File: config.mk
export PLATFORM = asap7
export DESIGN_NAME = img_job_ctrl_flat
export DESIGN_NICKNAME = d
export VERILOG_FILES = /design/src/rtl/img_job_ctrl_if.sv /design/src/rtl/img_job_ctrl.sv /design/src/flat_wrapper.sv
export SDC_FILE = /design/constraint.sdc
export NUM_CORES = 1
export LEC_CHECK = 0
export ABC_AREA = 0
export BUFFER_PORTS_ARGS = -buffer_cell BUFx2_ASAP7_75t_R
export CAP_MARGIN = 20
export CORE_MARGIN = 0.5
export CORE_UTILIZATION = 51
export CORNER = BC
export CTS_CLUSTER_SIZE = 25
export DETAILED_ROUTE_END_ITERATION = 8
export PLACE_DENSITY = 0.88
export SLEW_MARGIN = 10
export SYNTH_ARGS = -nofsm -noshare
export SYNTH_HDL_FRONTEND = slang
export SYNTH_SLANG_ARGS = --single-unit
File: constraint.sdc
# times in ps, capacitances in fF
create_clock -name clk -period 290 [get_ports clk]
set_clock_uncertainty 15 [all_clocks]
set_input_delay 14.5 -clock clk [delete_from_list [all_inputs] [get_ports clk]]
set_output_delay 14.5 -clock clk [all_outputs]
set_load 0.5 [all_outputs]
File: src/rtl/img_job_ctrl_if.sv
// Register-bus interface between the PS register master and the image job sequencer.
// The master drives strobes, address and write data; the slave returns registered read data.
interface img_job_ctrl_if;
    logic        reg_wr;
    logic        reg_rd;
    logic [3:0]  reg_addr;
    logic [31:0] reg_wdata;
    logic [31:0] reg_rdata;
    logic        reg_rvalid;

    modport master (
        output reg_wr,
        output reg_rd,
        output reg_addr,
        output reg_wdata,
        input  reg_rdata,
        input  reg_rvalid
    );

    modport slave (
        input  reg_wr,
        input  reg_rd,
        input  reg_addr,
        input  reg_wdata,
        output reg_rdata,
        output reg_rvalid
    );
endinterface

File: src/rtl/img_job_ctrl.sv
// Job sequencer for one BRAM image engine: launches a job on a START write, bounds it with a
// cycle timeout, keeps sticky status and a completed-job count, and resets a hung engine.
module img_job_ctrl #(
    parameter int unsigned TO_W    = 16,
    parameter int unsigned CNT_W   = 16,
    parameter int unsigned RST_CYC = 2
) (
    input  logic          clk,
    input  logic          rst_n,
    img_job_ctrl_if.slave bus,
    output logic          eng_start,
    input  logic          eng_done,
    output logic          eng_rst_n,
    output logic          busy,
    output logic          irq
);

    localparam int unsigned AbortCntW = $clog2(RST_CYC + 1);
    localparam logic [3:0]  AddrCtrl    = 4'h0;
    localparam logic [3:0]  AddrStatus  = 4'h4;
    localparam logic [3:0]  AddrTimeout = 4'h8;
    localparam logic [3:0]  AddrJobCnt  = 4'hC;
    localparam logic [TO_W-1:0]      ToOne   = TO_W'(1);
    localparam logic [AbortCntW-1:0] AbortLast = AbortCntW'(RST_CYC - 1);

    typedef enum logic [2:0] {StIdle, StLaunch, StRun, StFinish, StAbort} state_e;

    state_e               state_q, state_d;
    logic [TO_W-1:0]      run_cnt_q, run_cnt_d;
    logic [TO_W-1:0]      timeout_q, timeout_d;
    logic [CNT_W-1:0]     job_cnt_q, job_cnt_d;
    logic [AbortCntW-1:0] abort_cnt_q, abort_cnt_d;
    logic                 irq_en_q, irq_en_d;
    logic                 done_q, done_d;
    logic                 tmo_q, tmo_d;
    logic                 err_q, err_d;
    logic                 irq_q, irq_d;
    logic                 out_of_rst_q;
    logic [31:0]          rdata_q, rdata_d;
    logic                 rvalid_q, rvalid_d;

    logic        wr_ctrl, wr_status, wr_timeout;
    logic        start_cmd, abort_cmd;
    logic        tmo_hit;
    logic [31:0] rd_val;
    logic        unused_wdata;

    assign unused_wdata = ^bus.reg_wdata;

    assign wr_ctrl    = bus.reg_wr && (bus.reg_addr == AddrCtrl);
    assign wr_status  = bus.reg_wr && (bus.reg_addr == AddrStatus);
    assign wr_timeout = bus.reg_wr && (bus.reg_addr == AddrTimeout);
    assign start_cmd  = wr_ctrl && bus.reg_wdata[0];
    assign abort_cmd  = wr_ctrl && bus.reg_wdata[2];

    // Counter saturates, so a limit lowered below the current count can never match later.
    assign tmo_hit = (state_q == StRun) && (timeout_q != '0) && (run_cnt_q == timeout_q - ToOne);

    // State register
    always_ff @(posedge clk) begin
        if (!rst_n) begin
            state_q <= StIdle;
        end else begin
            state_q <= state_d;
        end
    end

    // Next-state logic; in RUN, completion beats timeout, which beats a software abort.
    always_comb begin
        state_d = state_q;
        case (state_q)
            StIdle:   if (start_cmd) state_d = StLaunch;
            StLaunch: state_d = StRun;
            StRun: begin
                if (eng_done) begin
                    state_d = StFinish;
                end else if (tmo_hit || abort_cmd) begin
                    state_d = StAbort;
                end
            end
            StFinish: state_d = StIdle;
            StAbort:  if (abort_cnt_q == AbortLast) state_d = StIdle;
            default:  state_d = StIdle;
        endcase
    end

    // FSM outputs
    always_comb begin
        eng_start = (state_q == StLaunch);
        busy      = (state_q != StIdle);
        eng_rst_n = out_of_rst_q && (state_q != StAbort);
    end

    always_comb begin
        rd_val = '0;
        case (bus.reg_addr)
            AddrCtrl:    rd_val[1] = irq_en_q;
            AddrStatus:  rd_val[3:0] = {err_q, tmo_q, done_q, busy};
            AddrTimeout: rd_val[TO_W-1:0] = timeout_q;
            AddrJobCnt:  rd_val[CNT_W-1:0] = job_cnt_q;
            default:     rd_val = '0;
        endcase
    end

    always_comb begin
        run_cnt_d   = run_cnt_q;
        abort_cnt_d = '0;
        job_cnt_d   = job_cnt_q;
        if (state_q == StLaunch) begin
            run_cnt_d = '0;
        end else if ((state_q == StRun) && (run_cnt_q != '1)) begin
            run_cnt_d = run_cnt_q + ToOne;
        end
        if (state_q == StAbort) begin
            abort_cnt_d = abort_cnt_q + AbortCntW'(1);
        end
        if (state_q == StFinish) begin
            job_cnt_d = job_cnt_q + CNT_W'(1);
        end

        timeout_d = wr_timeout ? bus.reg_wdata[TO_W-1:0] : timeout_q;
        irq_en_d  = wr_ctrl ? bus.reg_wdata[1] : irq_en_q;

        // Hardware set takes precedence over a same-cycle W1C.
        done_d = (done_q && !(wr_status && bus.reg_wdata[1])) || (state_q == StFinish);
        tmo_d  = (tmo_q && !(wr_status && bus.reg_wdata[2])) || (tmo_hit && !eng_done);
        err_d  = (err_q && !(wr_status && bus.reg_wdata[3])) || (start_cmd && busy);

        irq_d    = irq_en_q && (done_q || tmo_q);
        rvalid_d = bus.reg_rd;
        rdata_d  = bus.reg_rd ? rd_val : rdata_q;
    end

    always_ff @(posedge clk) begin
        if (!rst_n) begin
            run_cnt_q    <= '0;
            timeout_q    <= '0;
            job_cnt_q    <= '0;
            abort_cnt_q  <= '0;
            irq_en_q     <= 1'b0;
            done_q       <= 1'b0;
            tmo_q        <= 1'b0;
            err_q        <= 1'b0;
            irq_q        <= 1'b0;
            out_of_rst_q <= 1'b0;
            rdata_q      <= '0;
            rvalid_q     <= 1'b0;
        end else begin
            run_cnt_q    <= run_cnt_d;
            timeout_q    <= timeout_d;
            job_cnt_q    <= job_cnt_d;
            abort_cnt_q  <= abort_cnt_d;
            irq_en_q     <= irq_en_d;
            done_q       <= done_d;
            tmo_q        <= tmo_d;
            err_q        <= err_d;
            irq_q        <= irq_d;
            out_of_rst_q <= 1'b1;
            rdata_q      <= rdata_d;
            rvalid_q     <= rvalid_d;
        end
    end

    assign irq            = irq_q;
    assign bus.reg_rdata  = rdata_q;
    assign bus.reg_rvalid = rvalid_q;

endmodule

File: src/flat_wrapper.sv
// flat-port wrapper written by rule: the top's interface ports become plain ports
module img_job_ctrl_flat 
#(
    parameter int unsigned TO_W    = 16,
    parameter int unsigned CNT_W   = 16,
    parameter int unsigned RST_CYC = 2
)
  (clk, rst_n, eng_start, eng_done, eng_rst_n, busy, irq, bus_reg_wr, bus_reg_rd, bus_reg_addr, bus_reg_wdata, bus_reg_rdata, bus_reg_rvalid);
  img_job_ctrl_if bus_i ();
  input  logic clk;
  input  logic rst_n;
  output logic eng_start;
  input  logic eng_done;
  output logic eng_rst_n;
  output logic busy;
  output logic irq;
  input wire logic [$bits(bus_i.reg_wr)-1:0] bus_reg_wr;
  input wire logic [$bits(bus_i.reg_rd)-1:0] bus_reg_rd;
  input wire logic [$bits(bus_i.reg_addr)-1:0] bus_reg_addr;
  input wire logic [$bits(bus_i.reg_wdata)-1:0] bus_reg_wdata;
  output wire logic [$bits(bus_i.reg_rdata)-1:0] bus_reg_rdata;
  output wire logic [$bits(bus_i.reg_rvalid)-1:0] bus_reg_rvalid;
  assign bus_i.reg_wr = bus_reg_wr;
  assign bus_i.reg_rd = bus_reg_rd;
  assign bus_i.reg_addr = bus_reg_addr;
  assign bus_i.reg_wdata = bus_reg_wdata;
  assign bus_reg_rdata = bus_i.reg_rdata;
  assign bus_reg_rvalid = bus_i.reg_rvalid;
  img_job_ctrl #(.TO_W(TO_W), .CNT_W(CNT_W), .RST_CYC(RST_CYC)) u_core (.clk(clk), .rst_n(rst_n), .bus(bus_i), .eng_start(eng_start), .eng_done(eng_done), .eng_rst_n(eng_rst_n), .busy(busy), .irq(irq));
endmodule
# Yosys cells after proc, flatten, opt, wreduce, memory -nomap -nowiden
# Index checks and enable logic that the tools add are counted.
# totals
elab_cells	76
ramBits	0
reg_bits	76
latchBits	0
input_bits	41
n_memories	0
romBits	0
# op_classes
eq_ne	14
n_shift	0
n_div	0
add_sub_neg	4
n_bitwise	1
order_cmp	0
muxes	10
multipliers	0
reduce_logical	34
# ops
op	n
adder 16 x 1 -> 16 bit (second input constant)	2
one-hot mux 12 bit (2 select lines)	1
logical AND 1 bit	18
equality test 16 bit	1
inequality test 16 bit (second input constant)	1
nonzero test 16 bit	1
subtractor 16 x 1 -> 16 bit (second input constant)	1
2-to-1 mux 3 bit	4
one-hot mux 3 bit (4 select lines)	1
equality test 4 bit (second input constant)	2
equality test 3 x 2 -> 1 bit (second input constant)	2
inequality test 3 bit (second input constant)	2
one-hot mux 2 bit (3 select lines)	1
logical OR 1 bit	5
equality test 4 x 3 -> 1 bit (second input constant)	1
logical NOT 1 bit	4
logical NOT 4 bit	1
inequality test 2 x 1 -> 1 bit (second input constant)	2
one-hot mux 1 bit (4 select lines)	1
equality test 3 x 1 -> 1 bit (second input constant)	1
equality test 3 bit (second input constant)	1
logical NOT 3 bit	1
one-hot mux 1 bit (3 select lines)	1
AND reduction 3 bit	1
other kinds (7)	7

# Longest topological paths before layout
# Gate-level depths: netlist of run 1.
# logic_depth
ltp_word	7
ltp_mapped	8
depth_no_buf	7

# Worst setup path before layout of run 1
# OpenSTA, ideal clock, no wires.
# synth_path
path_kind	register to register
from	register u_core.job_cnt_q[0]
to	register u_core.job_cnt_q[15]
arrival_time_ps	255.3
setup_ps	14.9
required_time_ps	260.1
path_buffers	0
setup_slack_ps	4.8
path_stages_with_launch	8
cell_sequence	DFFHQNx1 OR3x1 OR4x1 OR5x1 OR5x1 OR3x1 XOR2x2 AND2x4
# synth_via
elab_chain_len	1
# synth_rtl
element	line_no	source
from (decl)	img_job_ctrl.sv:31	logic [CNT_W-1:0] job_cnt_q, job_cnt_d;
from (signal assigned)	img_job_ctrl.sv:151	job_cnt_q <= job_cnt_d;
adder 16 x 1 -> 16 bit	img_job_ctrl.sv:118	job_cnt_d = job_cnt_q + CNT_W'(1);
# Every way passes these cells.
# A chain may end at the register's enable or synchronous reset.

# Worst setup path after layout of run 1
# layout_path
from	register u_core.job_cnt_q[2]
to	register u_core.job_cnt_q[15]
# Same word-level chain as after synthesis.

==> results of run 1 <==
==> kinds of logic after synthesis <==
family,after synthesis
XOR/XNOR,29
buffers and inverters,83
other,1
AND/OR/NAND/NOR,167
AO/OA/AOI/OAI,98
flip-flops,76
==> worst max-delay path by stage <==
stage,from,endpoint,slack [ps],depth (start not counted)
final,u_core.job_cnt_q[2],u_core.job_cnt_q[15],20,7
after global routing,u_core.job_cnt_q[2],u_core.job_cnt_q[15],14,7
after CTS,u_core.job_cnt_q[2],u_core.job_cnt_q[15],21,7
after detailed placement,u_core.job_cnt_q[2],u_core.job_cnt_q[15],18,7
after global placement,u_core.job_cnt_q[2],u_core.job_cnt_q[15],25,7
after floorplan,u_core.job_cnt_q[0],u_core.job_cnt_q[15],5,7
==> stage by stage <==
step / setup WS [ps] / cells
2_1_floorplan: 4.77 / 469
3_3_place_gp: 24.9 / 572
3_5_place_dp: 18.4 / 572
4_1_cts: 21.2 / 647
5_1_grt: 14.3 / 647
6_report: 20.0 / 647
==> layout make-up <==
class,count,area (sq um)
inverter,43,1.88
multi-input combinational,294,31.6
tie,16,0.700
tap,78,2.27
clock buffer,12,2.03
clock inverter,4,0.583
fill,512,41.5
timing repair buffer,124,9.33
sequential,76,22.2
==> routing by layer <==
metal	vias to the layer above	track usage (%)	share of wire (%)	wire (um)
M7	-	0	0	0
M6	0	0	0	0
M5	0	2.67	2.0	23
M4	36	2.27	9.0	102
M3	270	22.6	53	601
M2	2335	23.2	36	406
M1	1773	-	-	-
==> power breakdown <==
part	switching [mW]	internal (mW)	leakage, nW
Clock	0.159	0.199	2.12
Combinational	0.0463	0.0581	31.5
Sequential	0.00437	0.400	12.5
==> placed cells by master (no fill, tap or decap), types with 2 or more instances in the layout <==
cell,synthesis,routed
BUFx4,0,9
XNOR2x2,17,17
TIELOx1,1,16
XOR2x2,12,12
NOR3x1,2,2
OR4x1,11,11
BUFx2,40,104
OAI22x1,13,13
NAND2x1,42,42
NOR2x1,5,5
AND5x1,4,4
OR3x1,17,17
INVx3,0,2
OR5x1,8,8
AOI21x1,5,5
INVx1,43,43
OA21x2,28,28
AND2x2,14,14
AND4x1,10,10
BUFx3,0,20
OAI21x1,9,9
OA211x2,26,26
OR2x2,13,13
AO21x1,11,11
OA222x2,3,3
BUFx24,0,2
AND3x1,40,40
DFFHQNx1,76,76
==> flip-flops by register name, summed over array words and instances (netlist names), 2 cells and up <==
name and cells:
u_core.abort_cnt_q 2, u_core.bus.reg_rdata 16, u_core.job_cnt_q 16, u_core.run_cnt_q 16
u_core.state_q 3, u_core.timeout_q 16
==> worst reg2reg max path, delay by kind of cell (launching register included) <==
family,cells,stage delay [ps]
simple gates,6,176
flops,1,45
xor+xnor,1,27
==> repair_timing <==
item,in CTS,in global routing
gates resized for setup,0,0
hold endpoints to repair,40,0
hold buffers,59,0
==> qor.txt, run 1 <==
Clk root buf -> BUFx4
Largest net degree at the start of global routing -> 32
Max Slew Vio Count -> 0
Worst Setup End Kind -> register
CTS buffer count -> 9
FF-to-FF End -> u_core.job_cnt_q[15]
Outcome -> completed
Critical Path RT -> 316 ps
Area post-placement -> 63.6 sq um
Setup Buffers After CTS -> 0
Die Y-Extent -> 11.7 um
Syn. warnings -> 1
Slew margin rel. -> 44.4%
Yosys reg bits -> 76
Buf/Inv on CP -> 0
Synth area leader -> DFFHQNx1
Worst-case reg-to-reg path depth -> 7
Total GRT Usage -> 10.5%
Die Area -> 137 sq um
Post-synthesis compound-gate area fraction -> 19.5%
Tightest Pin Transition -> 178 ps
HP Start -> bus_reg_rd
Overflow after GRT -> 0
Total chip power -> 866 uW
Number of cells on the worst hold path -> 3
WS Path Type -> reg2reg
GPL Wtd Cong -> 0.546
WL/cell -> 1.75 um
Ranking of synthesized cells by area -> DFFHQNx1, NAND2x1, AND3x1, OA211x2, BUFx2
Worst Hold End -> u_core.bus.reg_rvalid
CP delay by family, top -> simple AND/OR/NAND/NOR gates
Post-synthesis cell area -> 58.6 sq um
Max-Cap Viols -> 0
Initial core utilization -> 52.3%
Final core utilization -> 62.9%
FP Rows -> 39
Via count -> 4414
First-pass GRT wire length -> 1880 um
Setup_tns -> 0 ps
Simple-Gate Fraction of Synth Area -> 26.4%
Worst min path class -> in2reg
Pwr/cell area -> 12300 mW/mm^2
CTS tree -> built
Worst Setup Start Kind -> register
Setup violators final -> 0
Synthesized instance count -> 454
Reg-to-Reg Start -> u_core.job_cnt_q[2]
Worst path cell trace -> OR3x1, OR4x1, OR5x1, OR5x1, OR3x1, XOR2x2, AND2x4
Detailed Route Iter0 Violations -> 117
H-tree Lvls -> 3
CP peak stage delay -> 45 ps
Ys async rst share -> 0%
Post-DP HPWL -> 798 um
Final period utilization -> 93.1%
Syn avg cell area -> 0.129 sq um
Worst Path Arrival -> 296 ps
RSZ-0062 raised after global routing -> no
Commonest cells in the netlist -> DFFHQNx1, INVx1, NAND2x1
Worst-skew pair later-pin latency -> 48 ps
Leak -> 46.1 nW
CORE AREA -> 112 sq um
Adder-cell share of the synthesized area -> 0%
Synth-to-layout area growth -> 20.4%
Final Net Count -> 605
DRC -> 0
FMAX -> 3700 MHz
Vias per cell -> 6.82
First-pass DRT Iterations -> 4
Die width -> 11.7 um
IO Port Bufs -> 45
Xor/xnor share of the synthesized area -> 7.94%
Number of global-route vias before repair -> 4237
Cell variety after synth -> 28
Share of layout cells above drive strength 1 -> 44.6%
Min Tclk post-route -> 270 ps
Worst path slowest cell -> DFFHQNx1
Peak supply drop -> 0.00579 V
Share of the synthesized area in the top cell type -> 37.8%
Clk pin slew, worst setup/hold paths -> 20 ps
Sequential fraction of the synthesis area -> 37.8%
Worst-path maximum fanout -> 4
Buffer levels on the longest clock path -> 2
Prevailing post-synth register cell -> DFFHQNx1
Final WL -> 1130 um
IO Count -> 78
Endpoints failing hold -> 0
Largest family of logic cells by synthesized area -> simple AND/OR/NAND/NOR gates
R2r setup slk -> 20 ps
Antenna viol nets, final -> 0
Hold Slack -> 2.49 ps
Final Instance Area -> 70.5 sq um
CTS Sinks -> 76
Most numerous cell in the Yosys netlist -> DFFHQNx1
ANT cells -> 0
Power figures use the tool's default switching activity.
==> run 2, diff against run 1 <==
--- a/config.mk
+++ b/config.mk
@@ -6,14 +6,16 @@
 export NUM_CORES = 1
 export LEC_CHECK = 0
 export ABC_AREA = 0
+export ABC_CLOCK_PERIOD_IN_PS = 290
 export BUFFER_PORTS_ARGS = -buffer_cell BUFx2_ASAP7_75t_R
 export CAP_MARGIN = 20
 export CORE_MARGIN = 0.5
-export CORE_UTILIZATION = 51
+export CORE_UTILIZATION = 53
 export CORNER = BC
+export CTS_BUF_LIST = BUFx2_ASAP7_75t_R
 export CTS_CLUSTER_SIZE = 25
 export DETAILED_ROUTE_END_ITERATION = 8
-export PLACE_DENSITY = 0.88
+export PLACE_DENSITY = 0.9
 export SLEW_MARGIN = 10
 export SYNTH_ARGS = -nofsm -noshare
 export SYNTH_HDL_FRONTEND = slang
==> qor.txt, run 2 (synthesis results as in run 1) <==
Worst-case reg-to-reg path depth -> 7 (unchanged)
Antenna viol nets, final -> 0 (unchanged)
WS Path Type -> reg2reg (unchanged)
CTS buffer count -> 9 (unchanged)
Slew margin rel. -> 43.3% (was 44.4%)
Endpoints failing hold -> 0 (unchanged)
CTS Sinks -> 76 (unchanged)
Overflow after GRT -> 0 (unchanged)
First-pass DRT Iterations -> 4 (unchanged)
Setup Buffers After CTS -> 0 (unchanged)
CTS tree -> built (unchanged)
Worst Setup Start Kind -> register (unchanged)
Post_cts resized -> 0 (unchanged)
Tightest Pin Transition -> 181 ps (was 178 ps)
Worst-path maximum fanout -> 4 (unchanged)
Critical Path RT -> 314 ps (was 316 ps)
Place WS -> 23.3 ps (was 18.4 ps)
Clk pin slew, worst setup/hold paths -> 30 ps (was 20 ps)
GPL Wtd Cong -> 0.572 (was 0.546)
Post-DP HPWL -> 792 um (was 798 um)
FMAX -> 3730 MHz (was 3700 MHz)
Die Y-Extent -> 11.5 um (was 11.7 um)
Die width -> 11.5 um (was 11.7 um)
Final period utilization -> 92.4% (was 93.1%)
Max Slew Vio Count -> 0 (unchanged)
Worst path cell trace -> OR3x1, OR4x1, OR5x1, OR5x1, OR3x1, XOR2x2, AND2x4 (unchanged)
Area post-placement -> 63.6 sq um (about the same)
CP delay by family, top -> simple AND/OR/NAND/NOR gates (unchanged)
Worst path slowest cell -> DFFHQNx1 (unchanged)
IO Port Bufs -> 45 (unchanged)
CP peak stage delay -> 46 ps (was 45 ps)
ANT cells -> 0 (unchanged)
Final Net Count -> 607 (was 605)
Number of cells on the worst hold path -> 6 (was 3)
FP Rows -> 38 (was 39)
Setup_tns -> 0 ps (unchanged)
Share of layout cells above drive strength 1 -> 44.8% (was 44.6%)
IO Count -> 78 (unchanged)
Stages on the worst setup path -> 7 (unchanged)
First-pass GRT wire length -> 1890 um (was 1880 um)
Buf/Inv on CP -> 0 (unchanged)
Final setup margin -> 21.9 ps (was 20.0 ps)
Leak -> 44.9 nW (was 46.1 nW)
Detailed Route Iter0 Violations -> 99 (was 117)
Total GRT Usage -> 10.6% (was 10.5%)
Worst Setup End Kind -> register (unchanged)
RSZ-0062 raised after global routing -> no (unchanged)
Commonest non-fill, non-tap cell in the layout -> BUFx2 (unchanged)
Worst min path class -> in2reg (unchanged)
Number of global-route vias before repair -> 4386 (was 4237)
Initial core utilization -> 54.8% (was 52.3%)
Largest net degree at the start of global routing -> 52 (was 32)
Via count -> 4443 (was 4414)
Min Tclk post-route -> 268 ps (was 270 ps)
DRC -> 0 (unchanged)
Hold Slack -> 4.58 ps (was 2.49 ps)
Peak supply drop -> 0.00607 V (was 0.00579 V)
Outcome -> completed (unchanged)
Max-Cap Viols -> 0 (unchanged)
Clk root buf -> BUFx2 (was BUFx4)
Most frequent cells in the layout -> BUFx2, DFFHQNx1, INVx1, NAND2x1, AND3x1 (unchanged)
Worst-skew pair later-pin latency -> 48 ps (about the same)
WL/cell -> 1.74 um (was 1.75 um)
Pwr/cell area -> 10200 mW/mm^2 (was 12300 mW/mm^2)
Buffer levels on the longest clock path -> 2 (unchanged)
Final core utilization -> 64.6% (was 62.9%)
H-tree Lvls -> 3 (unchanged)
Final Instance Area -> 69.1 sq um (was 70.5 sq um)
Setup violators final -> 0 (unchanged)
Worst Path Arrival -> 292 ps (was 296 ps)
Die Area -> 132 sq um (was 137 sq um)
Synth-to-layout area growth -> 18.1% (was 20.4%)
Final WL -> 1120 um (was 1130 um)
Vias per cell -> 6.87 (was 6.82)
CORE AREA -> 107 sq um (was 112 sq um)
run 2: cell count changes in the layout (fill, tap and decap cells not counted):
cell / previous run / this run
INVx6: 1 / 0
BUFx2: 104 / 115
CKINVDCx5p33: 1 / 0
BUFx3: 20 / 21
BUFx12: 1 / 0
INVx2: 0 / 3
BUFx24: 2 / 0
BUFx4: 9 / 0
INVx3: 2 / 3
run 2: area by class of cell:
cell class / instances / area (sq um)
fillers: 527 / 37.8
tie cells: 16 / 0.700
clock buffers: 10 / 0.729
clock inverters: 6 / 0.394
flip-flops and latches: 76 / 22.2
inverters: 43 / 1.88
well taps: 76 / 2.22
repair buffers: 126 / 9.49
multi-input cells: 294 / 31.6
run 2: what timing repair did:
action                                  CTS  global route
endpoints found under the setup margin    0             0
hold buffers                             59             1
endpoints found under the hold margin    34             1
run 2: worst paths after layout:
kind | slack (ps) | from | to
worst max-delay path | 22 | u_core.job_cnt_q[2] | u_core.job_cnt_q[15]
worst min-delay path | 5 | bus_reg_wdata[1] | u_core.done_q
worst max register to register | 22 | u_core.job_cnt_q[2] | u_core.job_cnt_q[15]
worst min register to register | 22 | u_core.irq_en_q | u_core.irq
run 2: where the power goes:
group / switching [mW] / internal (mW)
Sequential: 0.00405 / 0.400
Clock: 0.141 / 0.0549
Combinational: 0.0465 / 0.0589
Total: 0.192 / 0.514
run 2: metal layers:
metal	vias to the layer above	routed length (um)	track usage, %
M1	1777	-	-
M2	2397	407	22.6
M3	233	595	22.8
M4	36	95	3.68
M5	0	26	2.47
M6	0	0	0
M7	-	0	0
run 2: through the flow:
step | instances | total power, mW
floorplan | 469 | 0.493
global placement | 571 | 0.509
detailed placement | 571 | 0.510
CTS | 646 | 0.705
global route | 647 | 0.723
finish | 647 | 0.706
run 2: tightest hold or removal path, cell delays in order:
cell and delay, ps:
BUFx2 10, BUFx2 12, BUFx2 13, AO21x1 12, BUFx2 13, AOI21x1 7
